Note: the PDK is modified. The flow below ran on IHP SG13G2 with a modified .lib file, in which the cells' delays, pin capacitances and power were randomly rescaled. The results are therefore not those of the original IHP SG13G2. The other PDK files (.lef, .gds, wire RC) are unchanged.

===== src/rtl/pipelined_adder.sv =====
// rtl/pipelined_adder.sv - STAGES-deep chunked ripple adder with valid/ready handshake
// Optional PIPELINED_ADDER_SUB_EN adds io_sub (a - b via ~b and forced carry-in).
module pipelined_adder #(
    parameter int WIDTH  = 8,
    parameter int STAGES = 2
) (
    input  logic             clock,
    input  logic             reset,
    input  logic             io_in_valid,
    output logic             io_in_ready,
    input  logic [WIDTH-1:0] io_a,
    input  logic [WIDTH-1:0] io_b,
    input  logic             io_cin,
`ifdef PIPELINED_ADDER_SUB_EN
    input  logic             io_sub,
`endif
    output logic             io_out_valid,
    input  logic             io_out_ready,
    output logic [WIDTH-1:0] io_sum,
    output logic             io_cout,
    output logic             io_overflow
);
    localparam int CHUNK = WIDTH / STAGES;

    if (WIDTH < 1 || STAGES < 1 || (WIDTH % STAGES) != 0) begin : g_bad_cfg
        $error("pipelined_adder: STAGES must be >= 1 and divide WIDTH");
    end

    // Stage k registers hold the operands it consumed (skew for later chunks),
    // the result bits produced so far, and the carry into stage k+1.
    logic [STAGES-1:0][WIDTH-1:0] a_q, b_q, s_q;
    logic [STAGES-1:0]            c_q, v_q;
    logic                         ovf_q;

    logic [STAGES-1:0][WIDTH-1:0] a_d, b_d, s_in, s_d;
    logic [STAGES-1:0]            c_in, c_d, v_d;
    logic                         ovf_d;

    logic             adv;
    logic [WIDTH-1:0] b0;
    logic             c0;
    logic             c, c_msb;

`ifdef PIPELINED_ADDER_SUB_EN
    assign b0 = io_sub ? ~io_b : io_b;
    assign c0 = io_sub | io_cin;
`else
    assign b0 = io_b;
    assign c0 = io_cin;
`endif

    assign a_d[0]  = io_a;
    assign b_d[0]  = b0;
    assign c_in[0] = c0;
    assign s_in[0] = '0;
    assign v_d[0]  = io_in_valid;

    for (genvar k = 1; k < STAGES; k++) begin : g_skew
        assign a_d[k]  = a_q[k-1];
        assign b_d[k]  = b_q[k-1];
        assign c_in[k] = c_q[k-1];
        assign s_in[k] = s_q[k-1];
        assign v_d[k]  = v_q[k-1];
    end

    always_comb begin
        s_d   = s_in;
        c_d   = '0;
        c     = 1'b0;
        c_msb = 1'b0;
        for (int k = 0; k < STAGES; k++) begin
            c = c_in[k];
            for (int i = 0; i < CHUNK; i++) begin
                c_msb = c;
                s_d[k][k*CHUNK+i] = a_d[k][k*CHUNK+i] ^ b_d[k][k*CHUNK+i] ^ c;
                c = (a_d[k][k*CHUNK+i] & b_d[k][k*CHUNK+i])
                  | (c & (a_d[k][k*CHUNK+i] ^ b_d[k][k*CHUNK+i]));
            end
            c_d[k] = c;
        end
        // After the loop c/c_msb belong to the final chunk: carry out of and into the MSB.
        ovf_d = c_msb ^ c;
    end

    assign adv = !v_q[STAGES-1] | io_out_ready;

    always_ff @(posedge clock or posedge reset) begin
        if (reset) begin
            a_q   <= '0;
            b_q   <= '0;
            s_q   <= '0;
            c_q   <= '0;
            v_q   <= '0;
            ovf_q <= 1'b0;
        end else if (adv) begin
            a_q   <= a_d;
            b_q   <= b_d;
            s_q   <= s_d;
            c_q   <= c_d;
            v_q   <= v_d;
            ovf_q <= ovf_d;
        end
    end

    // Only the not-yet-added chunks of the skew registers are consumed downstream.
    logic unused_skew;
    assign unused_skew = ^{a_q, b_q};

    assign io_in_ready  = adv;
    assign io_out_valid = v_q[STAGES-1];
    assign io_sum       = s_q[STAGES-1];
    assign io_cout      = c_q[STAGES-1];
    assign io_overflow  = ovf_q;
endmodule


===== config.mk =====
export PLATFORM = ihp-sg13g2
export DESIGN_NAME = pipelined_adder
export DESIGN_NICKNAME = d
export VERILOG_FILES = /design/src/rtl/pipelined_adder.sv
export SDC_FILE = /design/constraint.sdc
export NUM_CORES = 1
export LEC_CHECK = 0
export BUFFER_PORTS_ARGS = -buffer_cell sg13g2_buf_2
export CAP_MARGIN = 0
export CORE_UTILIZATION = 57
export CTS_CLUSTER_DIAMETER = 200
export CTS_CLUSTER_SIZE = 8
export DETAILED_ROUTE_END_ITERATION = 6
export GPL_TIMING_DRIVEN = 0
export LIB_FILES = /design/modified/sg13g2_stdcell_typ_1p20V_25C.lib
export PLACE_DENSITY = 0.86
export SETUP_SLACK_MARGIN = 0.5
export SLEW_MARGIN = 20
export SYNTH_ARGS = -nofsm -noshare
export SYNTH_HDL_FRONTEND = slang
export SYNTH_SLANG_ARGS = --single-unit

===== constraint.sdc =====
create_clock -name clock -period 2.6 [get_ports clock]
set_input_delay 0.26 -clock clock [delete_from_list [all_inputs] [get_ports clock]]
set_output_delay 0.26 -clock clock [all_outputs]
set_load 0.005 [all_outputs]

===== ihp-sg13g2_excerpts/config.mk =====
# From ihp-sg13g2/config.mk (excerpt)
# A value set with ?= is a default, which the design's own settings replace.
export DONT_USE_CELLS += \
sg13g2_lgcp_1 \
sg13g2_sighold \
sg13g2_slgcp_1 \
sg13g2_dfrbp_2
export CORE_MARGIN ?= 17.5
export PLACE_DENSITY ?= 0.65
export MIN_ROUTING_LAYER    ?= Metal2
export MAX_ROUTING_LAYER    ?= Metal5

===== ihp-sg13g2_excerpts/tech.lef =====
# From ihp-sg13g2/lef/sg13g2_tech.lef (excerpt)
LAYER Metal2
  TYPE ROUTING ;
  DIRECTION VERTICAL ;
  PITCH 0.48 ;
  WIDTH 0.20 ;
END Metal2
LAYER Metal3
  TYPE ROUTING ;
  DIRECTION HORIZONTAL ;
  PITCH 0.42 ;
  WIDTH 0.20 ;
END Metal3
LAYER Metal4
  TYPE ROUTING ;
  DIRECTION VERTICAL ;
  PITCH 0.48 ;
  WIDTH 0.20 ;
END Metal4
LAYER Metal5
  TYPE ROUTING ;
  DIRECTION HORIZONTAL ;
  PITCH 0.42 ;
  WIDTH 0.20 ;
END Metal5
# From ihp-sg13g2/lef/sg13g2_stdcell.lef (excerpt)
SITE CoreSite
  CLASS CORE ;
  SIZE 0.48 BY 3.78 ;
END CoreSite

===== ihp-sg13g2_excerpts/setRC.tcl =====
# From ihp-sg13g2/setRC.tcl (excerpt)
# Resistance in kohm and capacitance in pF, per um of wire. Final timing uses extracted values instead.
set_layer_rc -layer Metal2 -resistance 2.53519E-03 -capacitance 1.69121E-04
set_layer_rc -layer Metal3 -resistance 1.54329E-03 -capacitance 1.82832E-04
set_layer_rc -layer Metal4 -resistance 6.31424E-04 -capacitance 1.66454E-04
set_layer_rc -layer Metal5 -resistance 6.84051E-04 -capacitance 8.57431E-05
set_wire_rc -signal -resistance 2.07259E-03 -capacitance 1.73072E-04
set_wire_rc -clock -resistance 2.48603E-03 -capacitance 1.44812E-04

===== ihp-sg13g2_excerpts/modified/cells.lib =====
/* modified .lib: these are not the original PDK's values */
/* Excerpt of the modified library that the flow read. Cells: for some kinds of gate, the type with
   the most instances after synthesis of the first run. It also covers part of the worst setup path
   after synthesis of the first run. Delay tables are given for some arcs of that path, cut to the
   rows and columns near its slews and loads. The other tables are samples, cut to their first index
   points. Everything else is left out. */
/* /design/modified/sg13g2_stdcell_typ_1p20V_25C.lib (modified) */
library (sg13g2_stdcell_typ_1p20V_25C) {
  delay_model : table_lookup;
  capacitive_load_unit (1,pf);
  leakage_power_unit : "1pW";
  time_unit : "1ns";
  voltage_unit : "1V";
  input_threshold_pct_fall : 50;
  input_threshold_pct_rise : 50;
  nom_voltage : 1.2;
  output_threshold_pct_fall : 50;
  output_threshold_pct_rise : 50;
  slew_lower_threshold_pct_fall : 20;
  slew_lower_threshold_pct_rise : 20;
  slew_upper_threshold_pct_fall : 80;
  slew_upper_threshold_pct_rise : 80;
  power_lut_template (POWER_7x7ds1) {
    variable_1 : input_transition_time;
    variable_2 : total_output_net_capacitance;
  }
  lu_table_template (TIMING_DELAY_7x7ds1) {
    variable_1 : input_net_transition;
    variable_2 : total_output_net_capacitance;
  }
  power_lut_template (passive_POWER_7x1ds1) {
    variable_1 : input_transition_time;
  }
  cell (sg13g2_a21oi_1) {
    area : 9.072;
    cell_leakage_power : 101.885;
    pin (Y) {
      direction : "output";
      function : "!((A1*A2)+B1)";
      max_capacitance : 0.3;
      timing () {
        related_pin : "A1";
        timing_sense : negative_unate;
        timing_type : combinational;
        cell_fall (TIMING_DELAY_7x7ds1) {
          index_1 ("0.174, 0.3294");
          index_2 ("0.001, 0.0234, 0.039");
          values ( \
            "0.118138, 0.290001, 0.38275", \
            "0.15249, 0.369583, 0.477614" \
          );
        }
      }
    }
    pin (A1) {
      direction : "input";
      capacitance : 0.00253169;
    }
    pin (A2) {
      direction : "input";
      capacitance : 0.00256157;
    }
    pin (B1) {
      direction : "input";
      capacitance : 0.00241776;
    }
  }
  cell (sg13g2_and2_1) {
    area : 9.072;
    cell_leakage_power : 67.4289;
    pin (X) {
      direction : "output";
      function : "(A*B)";
      max_capacitance : 0.3;
      timing () {
        related_pin : "A";
        timing_sense : positive_unate;
        timing_type : combinational;
        cell_rise (TIMING_DELAY_7x7ds1) {
          index_1 ("0.0186, 0.0966, 0.174");
          index_2 ("0.001, 0.0234, 0.039");
          values ( \
            "0.0755791, 0.153993, 0.203815", \
            "0.112275, 0.191799, 0.241534", \
            "0.136357, 0.216822, 0.266815" \
          );
        }
      }
    }
    pin (A) {
      direction : "input";
      capacitance : 0.00205947;
    }
    pin (B) {
      direction : "input";
      capacitance : 0.00205426;
    }
  }
  cell (sg13g2_buf_2) {
    area : 9.072;
    cell_leakage_power : 99.8498;
    pin (X) {
      direction : "output";
      function : "A";
      max_capacitance : 0.6;
      timing () {
        related_pin : "A";
        timing_sense : positive_unate;
        timing_type : combinational;
        cell_rise (TIMING_DELAY_7x7ds1) {
          index_1 ("0.0186, 0.0966, 0.174");
          index_2 ("0.001, 0.0468, 0.078");
          values ( \
            "0.081299, 0.182993, 0.246452", \
            "0.135587, 0.238848, 0.302238", \
            "0.170713, 0.276122, 0.339609" \
          );
        }
      }
    }
    pin (A) {
      direction : "input";
      capacitance : 0.00222637;
    }
  }
  cell (sg13g2_dfrbpq_1) {
    area : 48.9888;
    cell_leakage_power : 377.782;
    pin (Q) {
      direction : "output";
      function : "IQ";
      max_capacitance : 0.3;
      timing () {
        related_pin : "CLK";
        timing_sense : non_unate;
        timing_type : rising_edge;
        cell_rise (TIMING_DELAY_7x7ds1) {
          index_1 ("0.0186, 0.0966");
          index_2 ("0.001, 0.0234");
          values ( \
            "0.162564, 0.230418", \
            "0.201638, 0.27009" \
          );
        }
      }
    }
    pin (CLK) {
      direction : "input";
      capacitance : 0.00229883;
      internal_power () {
        rise_power (passive_POWER_7x1ds1) {
          index_1 ("0.0186, 0.0966");
          values ( \
            "0.0162388, 0.0156709" \
          );
        }
      }
    }
    pin (D) {
      direction : "input";
      capacitance : 0.00117828;
    }
    pin (RESET_B) {
      direction : "input";
      capacitance : 0.00422193;
    }
    ff (IQ,IQN) {
      clear : "RESET_B'";
      clocked_on : "CLK";
      next_state : "D";
    }
  }
  cell (sg13g2_inv_1) {
    area : 5.4432;
    cell_leakage_power : 30.2415;
    pin (Y) {
      direction : "output";
      function : "!(A)";
      max_capacitance : 0.3;
      timing () {
        related_pin : "A";
        timing_sense : negative_unate;
        timing_type : combinational;
        cell_rise (TIMING_DELAY_7x7ds1) {
          index_1 ("0.0186, 0.0966");
          index_2 ("0.001, 0.0234");
          values ( \
            "0.0333148, 0.137533", \
            "0.0645301, 0.206354" \
          );
        }
      }
    }
    pin (A) {
      direction : "input";
      capacitance : 0.00309685;
    }
  }
  cell (sg13g2_mux2_1) {
    area : 18.144;
    cell_leakage_power : 231.559;
    pin (X) {
      direction : "output";
      function : "(!S*A0)+(S*A1)";
      max_capacitance : 0.3;
      timing () {
        related_pin : "A0";
        timing_sense : positive_unate;
        timing_type : combinational;
        cell_rise (TIMING_DELAY_7x7ds1) {
          index_1 ("0.0186, 0.0966");
          index_2 ("0.001, 0.0234");
          values ( \
            "0.0723191, 0.136964", \
            "0.104828, 0.169777" \
          );
        }
      }
      internal_power () {
        related_pin : "S";
        rise_power (POWER_7x7ds1) {
          index_1 ("0.0186, 0.0966, 0.174");
          index_2 ("0.001, 0.0234");
          values ( \
            "0.00753372, 0.00784962", \
            "0.00745791, 0.00775779", \
            "0.00743201, 0.00767313" \
          );
        }
      }
    }
    pin (A0) {
      direction : "input";
      capacitance : 0.00255811;
    }
    pin (A1) {
      direction : "input";
      capacitance : 0.00265384;
    }
    pin (S) {
      direction : "input";
      capacitance : 0.00464629;
    }
  }
  cell (sg13g2_nand2_1) {
    area : 7.2576;
    cell_leakage_power : 74.746;
    pin (Y) {
      direction : "output";
      function : "!(A*B)";
      max_capacitance : 0.3;
      timing () {
        related_pin : "A";
        timing_sense : negative_unate;
        timing_type : combinational;
        cell_rise (TIMING_DELAY_7x7ds1) {
          index_1 ("0.0186, 0.0966, 0.174");
          index_2 ("0.001, 0.0234");
          values ( \
            "0.0270344, 0.103364", \
            "0.0520097, 0.15412", \
            "0.0644734, 0.194337" \
          );
        }
      }
    }
    pin (A) {
      direction : "input";
      capacitance : 0.00331882;
    }
    pin (B) {
      direction : "input";
      capacitance : 0.00342484;
    }
  }
  cell (sg13g2_nor2_1) {
    area : 7.2576;
    cell_leakage_power : 53.071;
    pin (Y) {
      direction : "output";
      function : "!(A+B)";
      max_capacitance : 0.3;
    }
    pin (A) {
      direction : "input";
      capacitance : 0.00301027;
    }
    pin (B) {
      direction : "input";
      capacitance : 0.00288987;
    }
  }
  cell (sg13g2_nor3_1) {
    area : 9.072;
    pin (Y) {
      direction : "output";
      function : "!(A+B+C)";
      max_capacitance : 0.3;
      timing () {
        related_pin : "C";
        timing_sense : negative_unate;
        timing_type : combinational;
        cell_fall (TIMING_DELAY_7x7ds1) {
          index_1 ("0.0966, 0.174, 0.3294");
          index_2 ("0.001, 0.0234");
          values ( \
            "0.0417326, 0.10511", \
            "0.0526331, 0.135333", \
            "0.0661745, 0.180312" \
          );
        }
      }
    }
    pin (A) {
      direction : "input";
      capacitance : 0.00298087;
    }
    pin (B) {
      direction : "input";
      capacitance : 0.00299204;
    }
    pin (C) {
      direction : "input";
      capacitance : 0.00286977;
    }
  }
  cell (sg13g2_o21ai_1) {
    area : 9.072;
    cell_leakage_power : 91.1808;
    pin (Y) {
      direction : "output";
      function : "!((A1+A2)*B1)";
      max_capacitance : 0.3;
      timing () {
        related_pin : "A1";
        timing_sense : negative_unate;
        timing_type : combinational;
        cell_rise (TIMING_DELAY_7x7ds1) {
          index_1 ("0.0186, 0.0966");
          index_2 ("0.001, 0.0234, 0.039");
          values ( \
            "0.090236, 0.301896, 0.446828", \
            "0.12872, 0.345643, 0.490957" \
          );
        }
      }
    }
    pin (A1) {
      direction : "input";
      capacitance : 0.00343898;
    }
    pin (A2) {
      direction : "input";
      capacitance : 0.00340741;
    }
    pin (B1) {
      direction : "input";
      capacitance : 0.00327382;
    }
  }
  cell (sg13g2_or3_1) {
    area : 12.7008;
    cell_leakage_power : 68.2769;
    pin (X) {
      direction : "output";
      function : "(A+B+C)";
      max_capacitance : 0.3;
      timing () {
        related_pin : "A";
        timing_sense : positive_unate;
        timing_type : combinational;
        cell_fall (TIMING_DELAY_7x7ds1) {
          index_1 ("0.0186, 0.0966, 0.174");
          index_2 ("0.001, 0.0234, 0.039");
          values ( \
            "0.180832, 0.282756, 0.334264", \
            "0.217563, 0.319698, 0.371691", \
            "0.243205, 0.346948, 0.398994" \
          );
        }
      }
    }
    pin (A) {
      direction : "input";
      capacitance : 0.002698;
    }
    pin (B) {
      direction : "input";
      capacitance : 0.00262874;
    }
    pin (C) {
      direction : "input";
      capacitance : 0.0024992;
    }
  }
  cell (sg13g2_xnor2_1) {
    area : 14.5152;
    cell_leakage_power : 171.395;
    pin (Y) {
      direction : "output";
      function : "!(A^B)";
      max_capacitance : 0.3;
      timing () {
        related_pin : "A";
        timing_sense : non_unate;
        timing_type : combinational;
        cell_rise (TIMING_DELAY_7x7ds1) {
          index_1 ("0.0186, 0.0966");
          index_2 ("0.001, 0.0234");
          values ( \
            "0.0603797, 0.206921", \
            "0.090951, 0.242627" \
          );
        }
      }
      internal_power () {
        related_pin : "B";
        rise_power (POWER_7x7ds1) {
          index_1 ("0.0186, 0.0966");
          index_2 ("0.001, 0.0234, 0.039");
          values ( \
            "0.0101024, 0.0100604, 0.00983124", \
            "0.00967419, 0.0098744, 0.00982575" \
          );
        }
      }
    }
    pin (A) {
      direction : "input";
      capacitance : 0.0053407;
    }
    pin (B) {
      direction : "input";
      capacitance : 0.00483389;
    }
  }
}

# results with the modified .lib
### Use of the excerpt's cells after synthesis of the first run

Instances and area:

| cell | count | area (µm²) |
|---|---|---|
| dfrbpq_1 | 25 | 1224.7 |
| mux2_1 | 14 | 254.0 |
| o21ai_1 | 14 | 127.0 |
| xnor2_1 | 9 | 130.6 |
| nand2_1 | 9 | 65.3 |
| a21oi_1 | 8 | 72.6 |
| nor2_1 | 6 | 43.5 |
| inv_1 | 4 | 21.8 |
| or3_1 | 2 | 25.4 |
| and2_1 | 2 | 18.1 |
| buf_2 | 2 | 18.1 |
| nor3_1 | 2 | 18.1 |
| other types (8) | 18 | 224.9 |
| total | 115 | 2244.3 |

### Slew, load and delay along the worst setup path after synthesis of the first run

OpenSTA, ideal clock, no wires.

| launch | value |
|---|---|
| path type | input to register |
| arrival at the input port | 0.2600 ns |

Arc by arc:

| cell | pins | transitions | input slew (ns) | fanout | load (pF) | arc delay (ns) |
|---|---|---|---|---|---|---|
| o21ai_1 | A1 to Y | fall to rise | 0.0000 | 4 | 0.0111 | 0.1758 |
| a21oi_1 | A1 to Y | rise to fall | 0.1931 | 1 | 0.0027 | 0.1357 |
| or3_1 | A to X | fall to fall | 0.0904 | 3 | 0.0101 | 0.2560 |
| a221oi_1 | B1 to Y | fall to rise | 0.0758 | 1 | 0.0030 | 0.1804 |
| nor3_1 | C to Y | rise to fall | 0.1452 | 1 | 0.0012 | 0.0492 |

| at the end point | value |
|---|---|
| data arrival time | 1.0571 ns |
| required time | 2.4729 ns |
| slack | 1.4158 ns |

# results with the modified .lib
==> impl_metrics.yaml, run 1 <==
logic_synthesis:
  synth_area_leaders: "dfrbpq_1 55%, mux2_1 11%, xnor2_1 5.8%, o21ai_1 5.7%, xor2_1 4.5%"
  synth_top_cell_by_area: "dfrbpq_1"
  syn_area_um2: 2240
  synth_area_per_cell_um2: 19.5
  synth_cell_types: 20
  yosysWarnings: 1
  synth_seq_area_share: 0.546
  syn-instance-count: 115
  synth_ff_type: "dfrbpq_1"
  ys_ff_latch: 25
  syn_nets: 136
  synth_top_area_share: 0.546
min_path:
  hold_class: "input port to flop"
  min_from: "io_a[7]"
  hold-path-cell-count: 2
  min_to: "a_d[15]"
clocking:
  clock_tree.root_cell: "buf_2"
  path_clk_slew_ns: 0.09
  ctsHoldBuffers: 0
  cts_setup_buffers: 0
  cts.repair.resized: 0
  clk-insertion-delay-late_ns: 0.31
  cts_buffers: 5
  htree_levels: 2
  cts_sinks: 25
  clockBufferDepth: 2
  cts_tree: "built"
die:
  num_rows: 16
  start_util: 0.595
  die_h_um: 97.8
  tap_cells: 0
  dieWidth_um: 97.8
  pin_count: 33
  coreArea_um2: 3770
  die-area_um2: 9560
sta:
  min_period_over_period: 0.617
  fin_worst_skew_ns: 0.00354
  rsz0062_at_grt: "false"
  setup_slack_ns: 0.996
  drv_fanout: 0
  slew_violations: 0
  setup_viol: 0
  clock.fmax_mhz: 624
  finalSetupTns_ns: 0
  period_minus_slack_ns: 1.60
  hold_violations: 0
  relSlewSlack: 0.862
  tightest_slew_ns: 0.346
layout:
  fin_util: 0.706
  nFillCells: 177
  syn_to_final_growth_pct: 18.8
  drive_above_1_share: 0.270
  nets: 183
  fin_cells: 163
  final_area_um2: 2670
  insertedDiodeCount: 0
place:
  portBuffers: 32
  gp_congestion: 0.527
  postPlaceCellArea_um2: 2590
  hpwlAfterDp_um: 3210
  dp_cells: 155
  detailedPlace.worstSlack_ns: 0.901
grt:
  grt-ovfl-total: 0
  antenna_found_initial: 0
  grt_pass1_vias: 1005
  grt_usage: 0.0632
  grt_max_degree: 9
  grt_pass1_wl_um: 6310
detailed_routing:
  drtIter0Drc: 42
  drc_errors: 0
  viasPerCell: 5.77
  routed_wl_um: 3960
  routedWlPerCell_um: 24.3
  dr.pass1.iters: 4
  route.vias.total: 940
  drtAntennaViolNets: 0
power:
  p_comb_frac: 0.157
  seqPwrFrac: 0.727
  total_leakage_power_nw: 51.9
  p_sw_frac: 0.146
  power_switching_w: 0.000189
  p_clk_frac: 0.115
  p_int_w: 0.00111
  ir_drop_v: 0.00161
  powerDensity_nw_per_um2: 487
worst_setup_path:
  crit-reg2reg-launch: "v_q[1]"
  cp-start-kind: "flop"
  cp.required_ns: 2.80
  arrival_ns: 1.80
  critPathLaunch: "v_q[1]"
  cp-end-kind: "flop"
  r2r_cells: 6
  worstReg2RegEnd: "b_d[13]"
  critical_path.max_fanout: 8
  critPathKind: "flop to flop"
  r2r_slack_ns: 1.0
run:
  cap_viol_max_count: 0
status:
  outcome: "completed"
cells in the final DEF, fill, tap and decap left out:
cell type | netlist | final
dfrbpq_1 | 25 | 25
buf_1 | 1 | 9
a221oi_1 | 1 | 1
o21ai_1 | 14 | 14
a21oi_2 | 2 | 2
a21o_1 | 1 | 1
inv_1 | 4 | 4
nor2_1 | 6 | 6
or3_1 | 2 | 2
xor2_1 | 7 | 7
mux2_1 | 14 | 14
and2_1 | 2 | 2
or2_1 | 2 | 2
nor2b_1 | 1 | 1
nor3_1 | 2 | 2
nand2_1 | 9 | 9
xnor2_1 | 9 | 9
a22oi_1 | 3 | 3
a21oi_1 | 8 | 8
buf_2 | 2 | 42
per-layer routing:
| layer | vias to the layer above | global-route usage | wire length (µm) |
|---|---|---|---|
| Metal1 | 511 | - | - |
| Metal3 | 12 | 0.0909 | 1540 |
| Metal2 | 417 | 0.173 | 2360 |
| Metal4 | 0 | 0 | 55 |
| Metal5 | - | 0 | 0 |
logic make-up after synthesis:
kind of cell / count (synthesis) / synth area share
AOI/OAI and AO/OA: 29 / 0.128
xor gates and xnor gates: 16 / 0.103
buffers and inverters: 7 / 0.0210
DFF: 25 / 0.546
muxes: 14 / 0.113
and+or+nand+nor: 24 / 0.0881
per-stage QoR:
stage / hold slack (ns) / total power, W
floorplan: 0.292 / 0.00107
global placement: 0.300 / 0.00115
detailed placement: 0.301 / 0.00117
CTS: 0.140 / 0.00130
global route: 0.102 / 0.00135
finish: 0.155 / 0.00130
worst max-delay path, cell delays in order, from the launching register on:
cell      delay [ns]
dfrbpq_1        0.24
nor2b_1         0.13
buf_2           0.16
buf_1           0.28
buf_2           0.23
buf_1           0.27
mux2_1          0.20
worst max-delay path by stage:
| stage | end | slack [ns] |
|---|---|---|
| floorplan | c_q[0] | 1.42 |
| global placement | c_q[0] | 1.19 |
| detailed placement | b_d[13] | 0.90 |
| CTS | b_d[13] | 0.99 |
| global route | b_d[13] | 0.85 |
| finish | b_d[13] | 1.0 |
Yosys cell counts, types with 2 or more instances:
master and instances:
buf_2 2, xnor2_1 9, inv_1 4, a21oi_2 2, dfrbpq_1 25, nor3_1 2
and2_1 2, a22oi_1 3, o21ai_1 14, nand2_1 9, or3_1 2, a21oi_1 8
or2_1 2, mux2_1 14, nor2_1 6, xor2_1 7
flip-flops by register name, indices dropped and copies added (netlist names):
signal and flops:
io_sum 8, s_d 4, v_q 2, io_overflow 1
a_d 4, b_d 4, c_q 2
power by group through the flow:
stage | registers (W) | clock network (W) | logic [W]
floorplan | 0.000957 | 0 | 0.000113
global placement | 0.000961 | 0 | 0.000193
detailed placement | 0.000963 | 0 | 0.000206
CTS | 0.000944 | 0.000153 | 0.000207
global route | 0.000952 | 0.000169 | 0.000226
finish | 0.000944 | 0.000150 | 0.000204
final cells by class:
type | count | area (µm²) | share of cell area
multi-input cells | 83 | 973 | 0.365
clock buffers | 8 | 72.6 | 0.0272
flip-flops and latches | 25 | 1220 | 0.459
repair buffers | 40 | 348 | 0.131
inverters | 4 | 21.8 | 0.00817
plain buffers | 3 | 25.4 | 0.00953
Power figures use the tool's default switching activity.
==> run 2, diff against run 1 <==
Settings changed: CORE_UTILIZATION 57 to 53, PLACE_DENSITY 0.86 to 0.8.
Clock period 2.6 ns to 1.5 ns, I/O delays scaled along.
# results with the modified .lib
==> run 2 against run 1 <==
Net effect: worst setup slack got worse by 0.86 ns; critical endpoint is now c_q[1]; design area grew 18%; final cell count is 12% higher; sequential power rose by 74%; largest power group unchanged.
==> impl_metrics.yaml, run 2 (same netlist as run 1, synthesis figures left out) <==
status:
  outcome: "completed"
worst_setup_path:
  critical_path.max_fanout: 4
  critPathLaunch: "b_d[12]"
  critPathKind: "flop to flop"
  crit-reg2reg-launch: "b_d[12]"
  setup.worst_path.end: "c_q[1]"
  r2r_slack_ns: 0.14
  r2r_cells: 5
  cp.required_ns: 1.65
  worstReg2RegEnd: "c_q[1]"
  cp-end-kind: "flop"
  arrival_ns: 1.52
  cp-start-kind: "flop"
power:
  total_leakage_power_nw: 51.5
  powerDensity_nw_per_um2: 763
  ir_drop_v: 0.00747
place:
  gp_congestion: 0.510
  hpwlAfterDp_um: 3270
  dp_cells: 155
  portBuffers: 32
  postPlaceCellArea_um2: 2600
die:
  die_h_um: 100
  pin_count: 33
  start_util: 0.573
  tap_cells: 0
  coreArea_um2: 3920
  dieWidth_um: 100
  num_rows: 16
  die-area_um2: 10000
clocking:
  path_clk_slew_ns: 0.09
  clockBufferDepth: 2
  clk-insertion-delay-late_ns: 0.29
  clock_tree.root_cell: "buf_2"
  cts_tree: "built"
  htree_levels: 2
  cts_buffers: 5
  ctsHoldBuffers: 0
  cts_sinks: 25
sta:
  fin_worst_skew_ns: 0.0126
  min_period_over_period: 0.909
  setup_viol: 0
  clock.fmax_mhz: 734
  finalSetupTns_ns: 0
  period_minus_slack_ns: 1.36
  worst_hold_slack_ns: 0.0757
  slew_violations: 0
  hold_violations: 0
  rsz0062_at_grt: "true"
  relSlewSlack: 0.877
  drv_fanout: 0
  tightest_slew_ns: 0.308
detailed_routing:
  drc_errors: 0
  routed_wl_um: 4820
  dr.pass1.iters: 4
  route.vias.total: 1085
  drtAntennaViolNets: 0
  routedWlPerCell_um: 26.5
  viasPerCell: 5.96
  drtIter0Drc: 63
run:
  cap_viol_max_count: 0
grt:
  grt_pass1_wl_um: 7140
  grt_max_degree: 9
  antenna_found_initial: 0
  grt-ovfl-total: 0
  grt_usage: 0.0675
  grt_pass1_vias: 1040
layout:
  largest_register_ffs: 8
  final_area_um2: 3140
  drive_above_1_share: 0.341
  insertedDiodeCount: 0
  final_common_cell: "buf_2"
  fin_util: 0.801
  layout_common_cells: "40 x buf_2, 20 x dfrbpq_1, 19 x buf_1, 14 x o21ai_1, 14 x mux2_1"
  fin_cells: 182
  syn_to_final_growth_pct: 39.9
  nets: 202
min_path:
  hold_class: "input port to flop"
run 2: cell count changes in the layout (fill, tap and decap cells not counted), sizes merged:
cell,previous run,this run
buf,51,70
run 2: metrics by stage:
step           worst slack, ns  total power (W)
6_report                 0.137          0.00240
5_1_grt                0.00795          0.00247
4_1_cts                  0.233          0.00234
3_5_place_dp            -0.124          0.00203
3_3_place_gp             0.212          0.00201
2_1_floorplan            0.395          0.00186
run 2: critical path: stages, from the launching register on:
cell and delay, ns:
dfrbpq_2 0.23, o21ai_1 0.23, a21oi_1 0.17, or3_1 0.33
a21oi_1 0.18, a22oi_1 0.10
run 2: area by class of cell:
cell class              count  area [µm²]
clock buffers               8        72.6
fillers                   127         778
repair buffers             59         726
multi-input cells          83         989
flip-flops and latches     25        1230
inverters                   4        27.2
plain buffers               3        92.5
run 2: per-layer routing:
metal / global-route usage / wire, µm
Metal4: 0 / 243
Metal5: 0 / 0
Metal3: 0.0833 / 1730
Metal2: 0.202 / 2840
run 2: what timing repair did:
item                                    CTS  global route
endpoints found under the hold margin     0             0
endpoints found under the setup margin   24            24
setup buffers                            14             5
pin swaps                                11            13
resized for setup                        24            10
run 2: worst min path at each step:
| stage | from | end | depth (start not counted) |
|---|---|---|---|
| global route | io_b[6] | b_d[14] | 2 |
| CTS | io_b[6] | b_d[14] | 2 |
| finish | io_b[6] | b_d[14] | 2 |
| global placement | io_sum[7] | io_sum[7] | 2 |
| floorplan | io_b[6] | b_d[14] | 1 |
| detailed placement | io_sum[7] | io_sum[7] | 2 |
run 2: power by group:
| part | internal, W | switching (W) |
|---|---|---|
| logic | 0.000322 | 0.000176 |
| clock network | 0.000137 | 0.000118 |
| registers | 0.00158 | 0.0000620 |
| total | 0.00204 | 0.000356 |
==> run 3, diff against run 2 <==
Settings changed: PLACE_DENSITY 0.8 to 0.77, REMOVE_ABC_BUFFERS set to 1.
# results with the modified .lib
==> run 3 against run 2 <==
Net effect: worst setup slack lost 0.026 ns; clock power about the same; final cell count grew 2.2%; highest routed layer unchanged; global-route usage decreased by 0.74 points; die area unchanged; sequential share of layout area up 0.98 points; critical endpoint unchanged; power decreased by 0.96%; register-to-register slack worse by 0.03 ns; first-iteration DRC count up 25%; count of clock-buffer cells in the layout is the same; utilization fell by 1.9 points; flip-flop and latch count unchanged.
==> impl_metrics.yaml, run 3 (same netlist as run 1, synthesis figures left out) <==
die:
  start_util: 0.573
  die_h_um: 100
  num_rows: 16
  pin_count: 33
  dieWidth_um: 100
  tap_cells: 0
  coreArea_um2: 3920
  die-area_um2: 10000
grt:
  grt_pass1_vias: 1046
  grt_usage: 0.0601
  antenna_found_initial: 0
  grt-ovfl-total: 0
  grt_max_degree: 9
  grt_pass1_wl_um: 6360
layout:
  final_common_cell: "buf_2"
  syn_to_final_growth_pct: 36.5
  insertedDiodeCount: 0
  fin_cells: 186
  layout_common_cells: "43 x buf_2, 24 x buf_1, 20 x dfrbpq_1, 14 x o21ai_1, 14 x mux2_1"
  largest_register_ffs: 8
  drive_above_1_share: 0.328
  nets: 206
  seq_area_um2: 1230
  nFillCells: 145
  multiInputGateArea_um2: 985
detailed_routing:
  routedWlPerCell_um: 24.1
  route.vias.total: 1057
  routed_wl_um: 4480
  drtAntennaViolNets: 0
  viasPerCell: 5.68
  dr.pass1.iters: 4
  drtIter0Drc: 79
  drc_errors: 0
worst_setup_path:
  cp-end-kind: "flop"
  critPathKind: "flop to flop"
  slowest_stage: "or3_1"
  r2r_slack_ns: 0.11
  crit-reg2reg-launch: "b_d[12]"
  r2r_cells: 5
  cp_num_buf_inv: 0
  cp.required_ns: 1.67
  critPathMaxStageDelay_ns: 0.33
  critical_path.max_fanout: 4
  crit_chain: "o21ai_1, a21oi_1, or3_1, o21ai_1, a22oi_1"
  arrival_ns: 1.56
  cp-start-kind: "flop"
  worstReg2RegEnd: "c_q[1]"
  worst_path_most_repeated_cell: "o21ai_1"
  critPathTopFamily: "compound AO/OA/AOI/OAI gates"
  cp.depth: 5
power:
  powerDensity_nw_per_um2: 774
  ir_drop_v: 0.00376
  p_comb_frac: 0.200
  total_leakage_power_nw: 50.3
  seqPwrFrac: 0.692
  p_int_w: 0.00202
  p_sw_frac: 0.149
  p_clk_frac: 0.108
  power_switching_w: 0.000354
sta:
  relSlewSlack: 0.881
  hold_violations: 0
  setup_viol: 0
  finalSetupTns_ns: 0
  drv_fanout: 0
  fin_worst_skew_ns: 0.00832
  period_minus_slack_ns: 1.39
  min_period_over_period: 0.926
  clock.fmax_mhz: 720
  rsz0062_at_grt: "true"
  tightest_slew_ns: 0.298
  slew_violations: 0
min_path:
  hold_class: "input port to flop"
  hold-path-cell-count: 2
  min_from: "io_a[4]"
  min_to: "a_d[12]"
clocking:
  cts_tree: "built"
  htree_levels: 2
  ctsHoldBuffers: 0
  path_clk_slew_ns: 0.09
  cts_sinks: 25
  clk-insertion-delay-late_ns: 0.31
  clock_tree.root_cell: "buf_2"
  clockBufferDepth: 2
  cts_buffers: 5
status:
  outcome: "completed"
place:
  dp_cells: 154
  hpwlAfterDp_um: 2940
  portBuffers: 32
  gp_congestion: 0.510
run:
  cap_viol_max_count: 0
-- run 3: layer usage --
| metal | vias up | global-route usage | wire, µm |
|---|---|---|---|
| Metal1 | 556 | - | - |
| Metal2 | 473 | 0.151 | 2490 |
| Metal3 | 28 | 0.0931 | 1800 |
| Metal4 | 0 | 0.00398 | 190 |
| Metal5 | - | 0 | 0 |
-- run 3: power groups by stage --
| stage | Sequential, W | Combinational, W | Clock, W |
|---|---|---|---|
| 6_report | 0.00164 | 0.000475 | 0.000256 |
| 5_1_grt | 0.00165 | 0.000512 | 0.000288 |
| 4_1_cts | 0.00164 | 0.000399 | 0.000260 |
| 3_5_place_dp | 0.00167 | 0.000350 | 0 |
| 3_3_place_gp | 0.00166 | 0.000334 | 0 |
| 2_1_floorplan | 0.00166 | 0.000194 | 0 |
-- run 3: timing repair --
action                     4_1_cts  5_1_grt
setup endpoints to repair       25       15
setup buffers                    9       15
pin swaps                       10        4
gates resized for setup         19       16
-- run 3: final cells by class --
cell class | count | share of cell area
clock buffers | 8 | 0.0237
inverters | 4 | 0.0166
multi-input cells | 83 | 0.321
flip-flops and latches | 25 | 0.403
repair buffers | 66 | 0.236
-- run 3: how the worst max path moves through the flow --
stage,from,endpoint
5_1_grt,b_d[12],c_q[1]
6_report,b_d[12],c_q[1]
3_5_place_dp,io_out_ready,s_d[9]
2_1_floorplan,v_q[1],io_overflow
3_3_place_gp,io_out_ready,io_in_ready
4_1_cts,a_d[12],c_q[1]
-- run 3: through the flow --
step	setup WS [ns]	total power [W]	area, µm²	util	hold WS (ns)
2_1_floorplan	-0.224	0.00185	2220	-	0.275
3_3_place_gp	-0.665	0.00200	2510	0.640	0.300
3_5_place_dp	0.0852	0.00202	2580	0.659	0.300
4_1_cts	0.210	0.00230	2810	0.716	0.0464
5_1_grt	0.0484	0.00245	3060	0.782	0.00726
6_report	0.111	0.00237	3060	0.782	0.0483
